File: config.mk
export PLATFORM = ihp-sg13g2
export DESIGN_NAME = systolic_mac_row
export DESIGN_NICKNAME = d
export VERILOG_FILES = /design/src/rtl/systolic_pkg.sv /design/src/rtl/systolic_pe.sv /design/src/rtl/systolic_mac_row.sv
export SDC_FILE = /design/constraint.sdc
export NUM_CORES = 1
export LEC_CHECK = 0
export BUFFER_PORTS_ARGS = -buffer_cell sg13g2_buf_2
export CELL_PAD_IN_SITES_DETAIL_PLACEMENT = 0
export CELL_PAD_IN_SITES_GLOBAL_PLACEMENT = 1
export CORE_MARGIN = 25
export CORE_UTILIZATION = 54
export DETAILED_ROUTE_END_ITERATION = 8
export PLACE_DENSITY_LB_ADDON = 0.05
export SETUP_SLACK_MARGIN = 0.2
export SLEW_MARGIN = 40
export SYNTH_ARGS = -nofsm -noshare
export SYNTH_HDL_FRONTEND = slang
export SYNTH_SLANG_ARGS = --single-unit
File: constraint.sdc
create_clock -name clk -period 6.6 [get_ports clk]
set_input_delay 0.66 -clock clk [delete_from_list [all_inputs] [get_ports clk]]
set_output_delay 0.66 -clock clk [all_outputs]
set_load 0.05 [all_outputs]
File: src/rtl/systolic_pkg.sv
// Shared types and helpers for the weight-skewed systolic MAC row.
package systolic_pkg;

  typedef enum logic [1:0] {
    StIdle  = 2'd0,
    StRun   = 2'd1,
    StDrain = 2'd2
  } state_e;

  // Wide enough to hold any product plus accumulator without wrapping.
  localparam int unsigned SatW = 64;

  function automatic int unsigned len_w(input int unsigned max_len);
    return $clog2(max_len + 1);
  endfunction

  // Signed add clamped to an acc_w-bit signed range; sat reports that a clamp happened.
  function automatic logic signed [SatW-1:0] sat_add(input logic signed [SatW-1:0] acc,
                                                     input logic signed [SatW-1:0] prod,
                                                     input int unsigned           acc_w,
                                                     output logic                 sat);
    logic signed [SatW-1:0] sum;
    logic signed [SatW-1:0] max_v;
    logic signed [SatW-1:0] min_v;
    sum   = acc + prod;
    max_v = $signed((64'd1 << (acc_w - 1)) - 64'd1);
    min_v = -max_v - 64'sd1;
    sat   = 1'b0;
    if (sum > max_v) begin
      sum = max_v;
      sat = 1'b1;
    end else if (sum < min_v) begin
      sum = min_v;
      sat = 1'b1;
    end
    return sum;
  endfunction

endpackage

File: src/rtl/systolic_pe.sv
// One MAC lane: delays its weight by SKEW cycles, accumulates with saturation and forwards the
// activation stream one cycle later to the next lane.
module systolic_pe import systolic_pkg::*; #(
  parameter int unsigned W     = 8,
  parameter int unsigned ACC_W = 16,
  parameter int unsigned SKEW  = 0
) (
  input  logic                    clk_i,
  input  logic                    rst_ni,
  input  logic                    clear_i,
  input  logic                    start_i,
  input  logic                    zero_acc_i,
  input  logic                    in_valid_i,
  input  logic                    in_last_i,
  input  logic signed [W-1:0]     in_a_i,
  input  logic signed [W-1:0]     in_b_i,
  output logic                    out_valid_o,
  output logic                    out_last_o,
  output logic signed [W-1:0]     out_a_o,
  output logic signed [ACC_W-1:0] acc_o,
  output logic                    valid_o,
  output logic                    overflow_o
);

  localparam int unsigned PW = 2 * W;

  logic signed [W-1:0]     b_cur;
  logic signed [PW-1:0]    prod;
  logic signed [SatW-1:0]  sum_w;
  logic                    sat;

  logic                    vld_q, vld_d;
  logic                    last_q, last_d;
  logic signed [W-1:0]     a_q, a_d;
  logic signed [ACC_W-1:0] acc_q, acc_d;
  logic                    valid_q, valid_d;
  logic                    ovf_q, ovf_d;

  // Weights enter every lane at beat time; lane SKEW sees them SKEW cycles later.
  if (SKEW == 0) begin : g_noskew
    assign b_cur = in_b_i;
  end else begin : g_skew
    logic signed [W-1:0] b_pipe_q [SKEW];
    logic signed [W-1:0] b_pipe_d [SKEW];

    always_comb begin
      b_pipe_d[0] = clear_i ? '0 : in_b_i;
      for (int k = 1; k < int'(SKEW); k++) begin
        b_pipe_d[k] = clear_i ? '0 : b_pipe_q[k-1];
      end
    end

    always_ff @(posedge clk_i or negedge rst_ni) begin
      if (!rst_ni) begin
        for (int k = 0; k < int'(SKEW); k++) begin
          b_pipe_q[k] <= '0;
        end
      end else begin
        for (int k = 0; k < int'(SKEW); k++) begin
          b_pipe_q[k] <= b_pipe_d[k];
        end
      end
    end

    assign b_cur = b_pipe_q[SKEW-1];
  end

  always_comb begin
    prod  = PW'(in_a_i) * PW'(b_cur);
    sum_w = sat_add(SatW'(acc_q), SatW'(prod), ACC_W, sat);
  end

  always_comb begin
    vld_d   = in_valid_i;
    last_d  = in_valid_i & in_last_i;
    a_d     = in_a_i;
    acc_d   = acc_q;
    valid_d = valid_q;
    ovf_d   = ovf_q;
    if (clear_i) begin
      vld_d   = 1'b0;
      last_d  = 1'b0;
      a_d     = '0;
      acc_d   = '0;
      valid_d = 1'b0;
      ovf_d   = 1'b0;
    end else if (start_i) begin
      valid_d = 1'b0;
      if (zero_acc_i) begin
        acc_d = '0;
        ovf_d = 1'b0;
      end
    end else if (in_valid_i) begin
      acc_d = ACC_W'(sum_w);
      ovf_d = ovf_q | sat;
      if (in_last_i) begin
        valid_d = 1'b1;
      end
    end
  end

  always_ff @(posedge clk_i or negedge rst_ni) begin
    if (!rst_ni) begin
      vld_q   <= 1'b0;
      last_q  <= 1'b0;
      a_q     <= '0;
      acc_q   <= '0;
      valid_q <= 1'b0;
      ovf_q   <= 1'b0;
    end else begin
      vld_q   <= vld_d;
      last_q  <= last_d;
      a_q     <= a_d;
      acc_q   <= acc_d;
      valid_q <= valid_d;
      ovf_q   <= ovf_d;
    end
  end

  assign out_valid_o = vld_q;
  assign out_last_o  = last_q;
  assign out_a_o     = a_q;
  assign acc_o       = acc_q;
  assign valid_o     = valid_q;
  assign overflow_o  = ovf_q;

endmodule

File: src/rtl/systolic_mac_row.sv
// 1-D weight-skewed systolic MAC row: run control, beat/drain counting and N_MACS lanes.
module systolic_mac_row import systolic_pkg::*; #(
  parameter int unsigned W       = 8,
  parameter int unsigned ACC_W   = 16,
  parameter int unsigned N_MACS  = 4,
  parameter int unsigned MAX_LEN = 16,
  parameter int unsigned LEN_W   = len_w(MAX_LEN)
) (
  input  logic                      clk,
  input  logic                      rst_n,
  input  logic                      start,
  input  logic                      clear_all,
  input  logic [LEN_W-1:0]          len,
  input  logic                      accum_mode,
  input  logic                      a_valid,
  output logic                      a_ready,
  input  logic [W-1:0]              a_data,
  input  logic [N_MACS*W-1:0]       b_data,
  output logic                      busy,
  output logic                      done,
  output logic [N_MACS*ACC_W-1:0]   acc_out,
  output logic [N_MACS-1:0]         valid_out,
  output logic [N_MACS-1:0]         overflow
);

  localparam int unsigned DrainW    = (N_MACS > 2) ? $clog2(N_MACS - 1) : 1;
  localparam int unsigned DrainLast = (N_MACS > 1) ? N_MACS - 2 : 0;

  state_e             state_q, state_d;
  logic [LEN_W-1:0]   len_q, len_d;
  logic [LEN_W-1:0]   beat_q, beat_d;
  logic [DrainW-1:0]  drain_q, drain_d;
  logic               done_q, done_d;

  logic               accept;
  logic               last_beat;
  logic               start_ok;
  logic               start_fire;
  logic [LEN_W-1:0]   len_clamp;

  always_comb begin
    len_clamp  = (len > LEN_W'(MAX_LEN)) ? LEN_W'(MAX_LEN) : len;
    accept     = a_valid && (state_q == StRun);
    last_beat  = accept && ((beat_q + LEN_W'(1)) == len_q);
    start_ok   = (state_q == StIdle) && start && !clear_all;
    start_fire = start_ok && (len != '0);
  end

  always_comb begin
    state_d = state_q;
    len_d   = len_q;
    beat_d  = beat_q;
    drain_d = drain_q;
    done_d  = 1'b0;
    if (clear_all) begin
      state_d = StIdle;
      beat_d  = '0;
      drain_d = '0;
    end else begin
      case (state_q)
        StIdle: begin
          if (start_fire) begin
            state_d = StRun;
            len_d   = len_clamp;
            beat_d  = '0;
          end else if (start_ok) begin
            // Zero-length run completes immediately without touching the lanes.
            done_d = 1'b1;
          end
        end
        StRun: begin
          if (accept) begin
            beat_d = beat_q + LEN_W'(1);
          end
          if (last_beat) begin
            if (N_MACS == 1) begin
              state_d = StIdle;
              done_d  = 1'b1;
            end else begin
              state_d = StDrain;
              drain_d = '0;
            end
          end
        end
        StDrain: begin
          if (drain_q == DrainW'(DrainLast)) begin
            state_d = StIdle;
            done_d  = 1'b1;
          end else begin
            drain_d = drain_q + DrainW'(1);
          end
        end
        default: state_d = StIdle;
      endcase
    end
  end

  always_ff @(posedge clk or negedge rst_n) begin
    if (!rst_n) begin
      state_q <= StIdle;
      len_q   <= '0;
      beat_q  <= '0;
      drain_q <= '0;
      done_q  <= 1'b0;
    end else begin
      state_q <= state_d;
      len_q   <= len_d;
      beat_q  <= beat_d;
      drain_q <= drain_d;
      done_q  <= done_d;
    end
  end

  assign a_ready = (state_q == StRun);
  assign busy    = (state_q != StIdle);
  assign done    = done_q;

  logic [N_MACS:0]       pipe_vld;
  logic [N_MACS:0]       pipe_last;
  logic signed [W-1:0]   pipe_a [N_MACS+1];

  assign pipe_vld[0]  = accept;
  assign pipe_last[0] = last_beat;
  assign pipe_a[0]    = a_data;

  for (genvar g = 0; g < int'(N_MACS); g++) begin : g_lane
    systolic_pe #(
      .W     (W),
      .ACC_W (ACC_W),
      .SKEW  (g)
    ) u_pe (
      .clk_i       (clk),
      .rst_ni      (rst_n),
      .clear_i     (clear_all),
      .start_i     (start_fire),
      .zero_acc_i  (!accum_mode),
      .in_valid_i  (pipe_vld[g]),
      .in_last_i   (pipe_last[g]),
      .in_a_i      (pipe_a[g]),
      .in_b_i      (b_data[g*W +: W]),
      .out_valid_o (pipe_vld[g+1]),
      .out_last_o  (pipe_last[g+1]),
      .out_a_o     (pipe_a[g+1]),
      .acc_o       (acc_out[g*ACC_W +: ACC_W]),
      .valid_o     (valid_out[g]),
      .overflow_o  (overflow[g])
    );
  end

  // The last lane's forwarded stream has no consumer.
  logic unused_tail;
  assign unused_tail = ^{pipe_vld[N_MACS], pipe_last[N_MACS], pipe_a[N_MACS]};

endmodule

# [Yosys cells after proc, flatten, opt, wreduce, memory -nomap -nowiden]
# Index checks and enable logic that the tools add are counted.
[totals] regBits=165 latchBits=0 mem_bits_rw=0 romBits=0 input_bits=51 output_inout_bits=75 mem_count=0
[classes] add_sub_neg=6 n_mul=4 div=0 magnitude_cmp=9 eq_ne=10 shift=0 muxes=92 n_bitwise=8 reduce_logical=31
[op_table] cell="2-to-1 mux 16 bit" n=21
[op_table] cell="2-to-1 mux 8 bit" n=9
[op_table] cell="adder 16 x 16 -> 17 bit" n=4
[op_table] cell="greater-than comparator 17 x 16 -> 1 bit, second input constant" n=4
[op_table] cell="< comparator 17 x 16 -> 1 bit, second input constant" n=4
[op_table] cell="multiplier 8 x 8 -> 16 bit" n=4
[op_table] cell="2-to-1 mux 1 bit" n=47
[op_table] cell="nonzero test 3 bit" n=10
[op_table] cell="2-to-1 mux 5 bit" n=4
[op_table] cell="AND reduction 2 bit" n=8
[op_table] cell="2-to-1 mux 2 bit" n=7
[op_table] cell="AND reduction 3 bit" n=4
[op_table] cell="case mux 5 bit (2 select lines)" n=1
[op_table] cell="inequality test 3 x 2 -> 1 bit, second input constant" n=3
[op_table] cell="inequality test 3 bit, second input constant" n=3
[op_table] cell="case mux 2 bit (3 select lines)" n=1
[op_table] cell="adder 5 x 1 -> 5 bit, second input constant" n=1
[op_table] cell="== test 5 bit" n=1
[op_table] cell="greater-than comparator 5 bit, second input constant" n=1
[op_table] cell="logical AND 1 bit" n=5
[op_table] cell="nonzero test 5 bit" n=1
[op_table] cell="== test 2 bit, second input constant" n=2
[op_table] cell="OR 1 bit" n=4
[op_table] cell="case mux 2 bit (2 select lines)" n=1
[op_table] cell="other kinds (8)" n=10

# [Depth between registers and ports, before layout]
[logic_depth] ltp_word=9 mapped_depth=28 ltp_nobuf=17

# [Cells and area by module]
# A second synthesis with hierarchy kept.
[unflattened] cells_unflattened=3900 area_unflattened_um2=47209.6
[modules_own_cells] mod="systolic_pe at g_lane[3].u_pe" n_inst=1 cells_each=958 area_each_um2=12142.3
[modules_own_cells] mod="systolic_pe at g_lane[1].u_pe" n_inst=1 cells_each=1003 area_each_um2=11747.1
[modules_own_cells] mod="systolic_pe at g_lane[2].u_pe" n_inst=1 cells_each=957 area_each_um2=11369.8
[modules_own_cells] mod="systolic_pe at g_lane[0].u_pe" n_inst=1 cells_each=866 area_each_um2=10256.0
[modules_own_cells] mod="systolic_mac_row" n_inst=1 cells_each=116 area_each_um2=1694.5

# [Worst setup path before layout]
# Ideal clock, no wire load.
[synth_timing] kind="input to register" start="in a_data[1]" end="reg g_lane[0].u_pe.acc_q[14]" setup_ns=0.127 arrival_ns=3.060 required_time_ns=6.473 path_slack_ns=3.413 stages=24 path_cell_list="buf_8 nand2_1 buf_2 mux2_1 a221oi_1 and3_1 buf_1 o21ai_1 a221oi_1 nor3_1 nand2b_1 buf_2 xnor2_1 nor4_1 nor4_1 a221oi_1 o21ai_1 and2_1 buf_2 nor3_2 buf_8 buf_16 a21oi_1 o21ai_1"
[synth_between] elab_chain_len=8 elab_cells_between_ends=9 classes_between="add/sub: 1; mul: 1; order compare: 2; mux: 5"
[synth_lines] item="from (decl)" line_no="systolic_mac_row.sv:17" source="input logic [W-1:0] a_data,"
[synth_lines] item="multiplier 8 x 8 -> 16 bit *" line_no="systolic_pe.sv:69" source="prod = PW'(in_a_i) * PW'(b_cur);"
[synth_lines] item="adder 16 x 16 -> 17 bit *" line_no="systolic_pkg.sv:25" source="sum = acc + prod;"
[synth_lines] item="< comparator 17 x 16 -> 1 bit" line_no="systolic_pkg.sv:32" source="end else if (sum < min_v) begin"
[synth_lines] item="2-to-1 mux 16 bit" line_no="systolic_pkg.sv:32"
[synth_lines] item="2-to-1 mux 16 bit *" line_no="systolic_pkg.sv:29" source="if (sum > max_v) begin"
[synth_lines] item="2-to-1 mux 16 bit *" line_no="systolic_pe.sv:93" source="end else if (in_valid_i) begin"
[synth_lines] item="2-to-1 mux 16 bit *" line_no="systolic_pe.sv:87" source="end else if (start_i) begin"
[synth_lines] item="2-to-1 mux 16 bit *" line_no="systolic_pe.sv:80" source="if (clear_i) begin"
[synth_lines] item="to (signal assigned)" line_no="systolic_pe.sv:107" source="acc_q <= '0;"
[synth_lines] item="to (signal assigned)" line_no="systolic_pe.sv:114" source="acc_q <= acc_d;"
[synth_lines] item="to (decl)" line_no="systolic_pe.sv:35" source="logic signed [ACC_W-1:0] acc_q, acc_d;"
# Every way passes the cells marked *; elsewhere a longest branch is shown, timed or not. The select of a mux whose other input is x is not followed.
# A chain may end at the register's enable or synchronous reset.

# [Final worst setup path]
[layout_timing] start="reg g_lane[2].u_pe.g_skew.b_pipe_q, in the netlist g_lane[2].u_pe.b_cur[1]" end="reg g_lane[2].u_pe.acc_q[8]"
[layout_between] elab_chain_len=8 elab_cells_between_ends=9 classes_between="add/sub: 1; mul: 1; order compare: 2; mux: 5"
[layout_lines] item="from (decl)" line_no="systolic_pe.sv:43" source="logic signed [W-1:0] b_pipe_q [SKEW];"
[layout_lines] item="from (signal, indexed assignment)" line_no="systolic_pe.sv:60" source="b_pipe_q[k] <= b_pipe_d[k];"
[layout_lines] item="multiplier 8 x 8 -> 16 bit *" line_no="systolic_pe.sv:69"
[layout_lines] item="adder 16 x 16 -> 17 bit *" line_no="systolic_pkg.sv:25"
[layout_lines] item="< comparator 17 x 16 -> 1 bit" line_no="systolic_pkg.sv:32"
[layout_lines] item="2-to-1 mux 16 bit" line_no="systolic_pkg.sv:32"
[layout_lines] item="2-to-1 mux 16 bit *" line_no="systolic_pkg.sv:29"
[layout_lines] item="2-to-1 mux 16 bit *" line_no="systolic_pe.sv:93"
[layout_lines] item="2-to-1 mux 16 bit *" line_no="systolic_pe.sv:87"
[layout_lines] item="2-to-1 mux 16 bit *" line_no="systolic_pe.sv:80"
[layout_lines] item="to (signal assigned)" line_no="systolic_pe.sv:107"
[layout_lines] item="to (signal assigned)" line_no="systolic_pe.sv:114"
[layout_lines] item="to (decl)" line_no="systolic_pe.sv:35"
# Marks and branches as above.

==> metrics.csv <==
metric,value,unit
status,finished with violations,
violations,max-fanout violations,
max-cap-violations,0,
irDropWorstVdd,2520,µV
finClkSkew,0.0186,ns
num-fill-cells,5189,
grt_pass1_vias,24500,
clk_latency,0.31,ns
crit_path_end_kind,flip-flop,
cts_resized,0,
fanout_violations,1,
reg2reg_from,g_lane[2].u_pe.b_cur[1]$_DFF_PN0_,
drive_above_1_share,5.83,%
track_usage,10.8,%
grt_max_degree,17,
antenna_left,0,
routed_wl,101000,µm
avgSynthCellArea,11.9,µm²
startpoint,g_lane[2].u_pe.b_cur[1]$_DFF_PN0_,
cts_tree,done,
finalCoreUtilization,54.1,%
holdBufCountCts,0,
clockBufferDepth,3,
metal4WireLength,4600,µm
synth-simple-area-share,28.9,%
die_w,345,µm
grt_pass1_wl,157000,µm
areaGrowthSynthToFinish,-1.32,%
layout_min_cycle_time,4.21,ns
worst_pin_slew,0.495,ns
metal2_length,52600,µm
postCtsSetupRepairBufs,0,
row_count,77,
crit_type,flip-flop to flip-flop,
layout.nets,3925,
layout_commonest_cell,nand2_1,
htreeDepth,5,
grt.overflow.total,0,
ioPinCount,126,
fin_setup_tns,0,ns
synth_comb_area_leader,simple AND/OR/NAND/NOR gates,
dp_slack,2.44,ns
drtIter0Drc,1707,
core_area,0.0858,mm²
first_pass_iters,5,
synthCells,3969,
synth_top_cells_by_area,"dfrbpq_1, xnor2_1, nand2_1",
synth-main-ff-cell,dfrbpq_1,
routed.top_layer,Metal5,
synth_top_area_share,17.2,%
final_cells,3877,
yosys.area_share.xor_xnor,17.3,%
yosysWarnings,1,
syn_area,0.0470,mm²
finalSetupViolCount,0,
worst_slack,2.39,ns
final_max_slew_viol_count,0,
synth_top_area_cell,dfrbpq_1,
crit_fanout,7,
synth.distinct_cells,41,
p_leak,2650,nW
diodes,0,
io_buffers,125,
synth-compound-area-share,21.0,%
synthesis.nets,4020,
clock-sinks,165,
metal3_length,43400,µm
arrival,4.38,ns
hold_class,flip-flop to flip-flop,
p_per_area,106,mW/mm²
worst_ep_required_time,6.77,ns
dp_cells,3823,
cts_buffers,49,
cts_root_buf,buf_16,
yosysSeqAreaShare,17.2,%
vias,25500,
die_h,345,µm
wire_per_inst,26.0,µm
final_cell_mix,"nand2_1, xnor2_1, o21ai_1",
clkTransAtPathRegs,0.02,ns
slew_headroom,80.3,%
place.gp.congestion,0.490,
critPathLaunchType,flip-flop,
rsz0062_at_grt,no,
fin_crit_sh,63.8,%
antenna_found_initial,1,
ys_seq_elements,165,
synth_mux_area_share,1.81,%
start_util,54.8,%
die_area,0.119,mm²
viasPerCell,6.58,
well_tap_count,0,
max_freq,0.238,GHz
hpwlAfterDp,83100,µm
drc,0,
hold_ws,0.245,ns
hold_viol_final,0,
worstHoldStart,g_lane[3].u_pe.g_skew.b_pipe_q[23]$_DFF_PN0_,
-- metrics by stage --
stage | total power [mW] | area [µm²]
after floorplan | 3.14 | 47000
after global placement | 3.38 | 44200
after detailed placement | 3.42 | 44200
after CTS | 4.93 | 46400
after global routing | 5.18 | 46400
final | 4.92 | 46400
-- cells by family after synthesis --
family	Yosys count
AND/OR/NAND/NOR	1581
AO/OA/AOI/OAI	970
buffers and inverters	646
XOR/XNOR	560
flip-flops	165
multiplexers	47
-- path summary, 6_finish.rpt --
path	end	slack, ns	depth (start not counted)
worst max-delay path	g_lane[2].u_pe.acc_o[8]$_DFFE_PN0P_	2.39	21
worst min-delay path	g_lane[3].u_pe.g_skew.b_pipe_q[15]$_DFF_PN0_	0.24	1
worst max register to register	g_lane[2].u_pe.acc_o[8]$_DFFE_PN0P_	2.39	21
worst min register to register	g_lane[3].u_pe.g_skew.b_pipe_q[15]$_DFF_PN0_	0.24	1
max in group asynchronous	g_lane[2].u_pe.acc_o[12]$_DFFE_PN0P_	4.73	6
min in group asynchronous	g_lane[1].u_pe.acc_o[9]$_DFFE_PN0P_	0.62	1
-- metal layers --
| metal | global-route usage [%] | vias to the layer above |
|---|---|---|
| Metal5 | 0 | - |
| Metal2 | 27.0 | 11700 |
| Metal4 | 0.318 | 12 |
| Metal3 | 17.0 | 739 |
| Metal1 | - | 13100 |
-- registers in the layout (all words and copies together) (netlist names) --
register	cells
g_lane.u_pe.valid_o	4
beat_q	5
drain_q	2
g_lane.u_pe.out_valid_o	3
len_q	5
g_lane.u_pe.out_last_o	3
g_lane.u_pe.g_skew.b_pipe_q	24
g_lane.u_pe.out_a_o	24
g_lane.u_pe.overflow_o	4
done	1
state_q	2
g_lane.u_pe.acc_o	64
g_lane.u_pe.b_cur	24
-- worst max-delay path, cell delays in order (launching register included) --
cell and delay (ns):
dfrbpq_1 0.22, buf_1 0.16, buf_1 0.12, buf_1 0.13, nor2_1 0.27, o21ai_1 0.19
xnor2_1 0.16, o21ai_1 0.27, a22oi_1 0.16, o21ai_1 0.27, nand2_1 0.24, xnor2_1 0.15
xnor2_1 0.15, or2_1 0.12, nand3_1 0.16, a221oi_1 0.22, a21o_2 0.19, a21oi_2 0.06
o21ai_1 0.33, or2_2 0.21, buf_1 0.16, nand3_1 0.11
-- synthesized netlist by cell type, types with 20 or more instances --
| cell type | number |
|---|---|
| buf_2 | 109 |
| o21ai_1 | 395 |
| buf_4 | 76 |
| nor2_1 | 264 |
| a21oi_1 | 252 |
| nand2b_1 | 85 |
| and3_1 | 22 |
| xor2_1 | 136 |
| nor2b_1 | 136 |
| buf_8 | 62 |
| or3_1 | 20 |
| nor3_1 | 80 |
| a22oi_1 | 130 |
| nand3b_1 | 27 |
| mux2_1 | 47 |
| or2_1 | 74 |
| buf_1 | 274 |
| a21o_1 | 112 |
| xnor2_1 | 424 |
| inv_1 | 112 |
| a21oi_2 | 20 |
| nand2_1 | 497 |
| and2_1 | 98 |
| dfrbpq_1 | 165 |
| a221oi_1 | 60 |
| nand3_1 | 146 |
| nand4_1 | 67 |
-- area by class of cell --
| cell class | count | area, µm² | share of cell area, % |
|---|---|---|---|
| clock buffers | 49 | 2220 | 4.79 |
| multi-input cells | 3158 | 32400 | 69.9 |
| clock inverters | 5 | 27.2 | 0.0586 |
| inverters | 117 | 646 | 1.39 |
| repair buffers | 383 | 3010 | 6.48 |
| flip-flops and latches | 165 | 8080 | 17.4 |
-- power breakdown --
group / switching [mW] / internal, mW / total, mW
clock network: 0.419 / 1.08 / 1.50
logic: 1.14 / 0.720 / 1.86
registers: 0.0896 / 1.47 / 1.56
(Power assumes the default switching activity.)
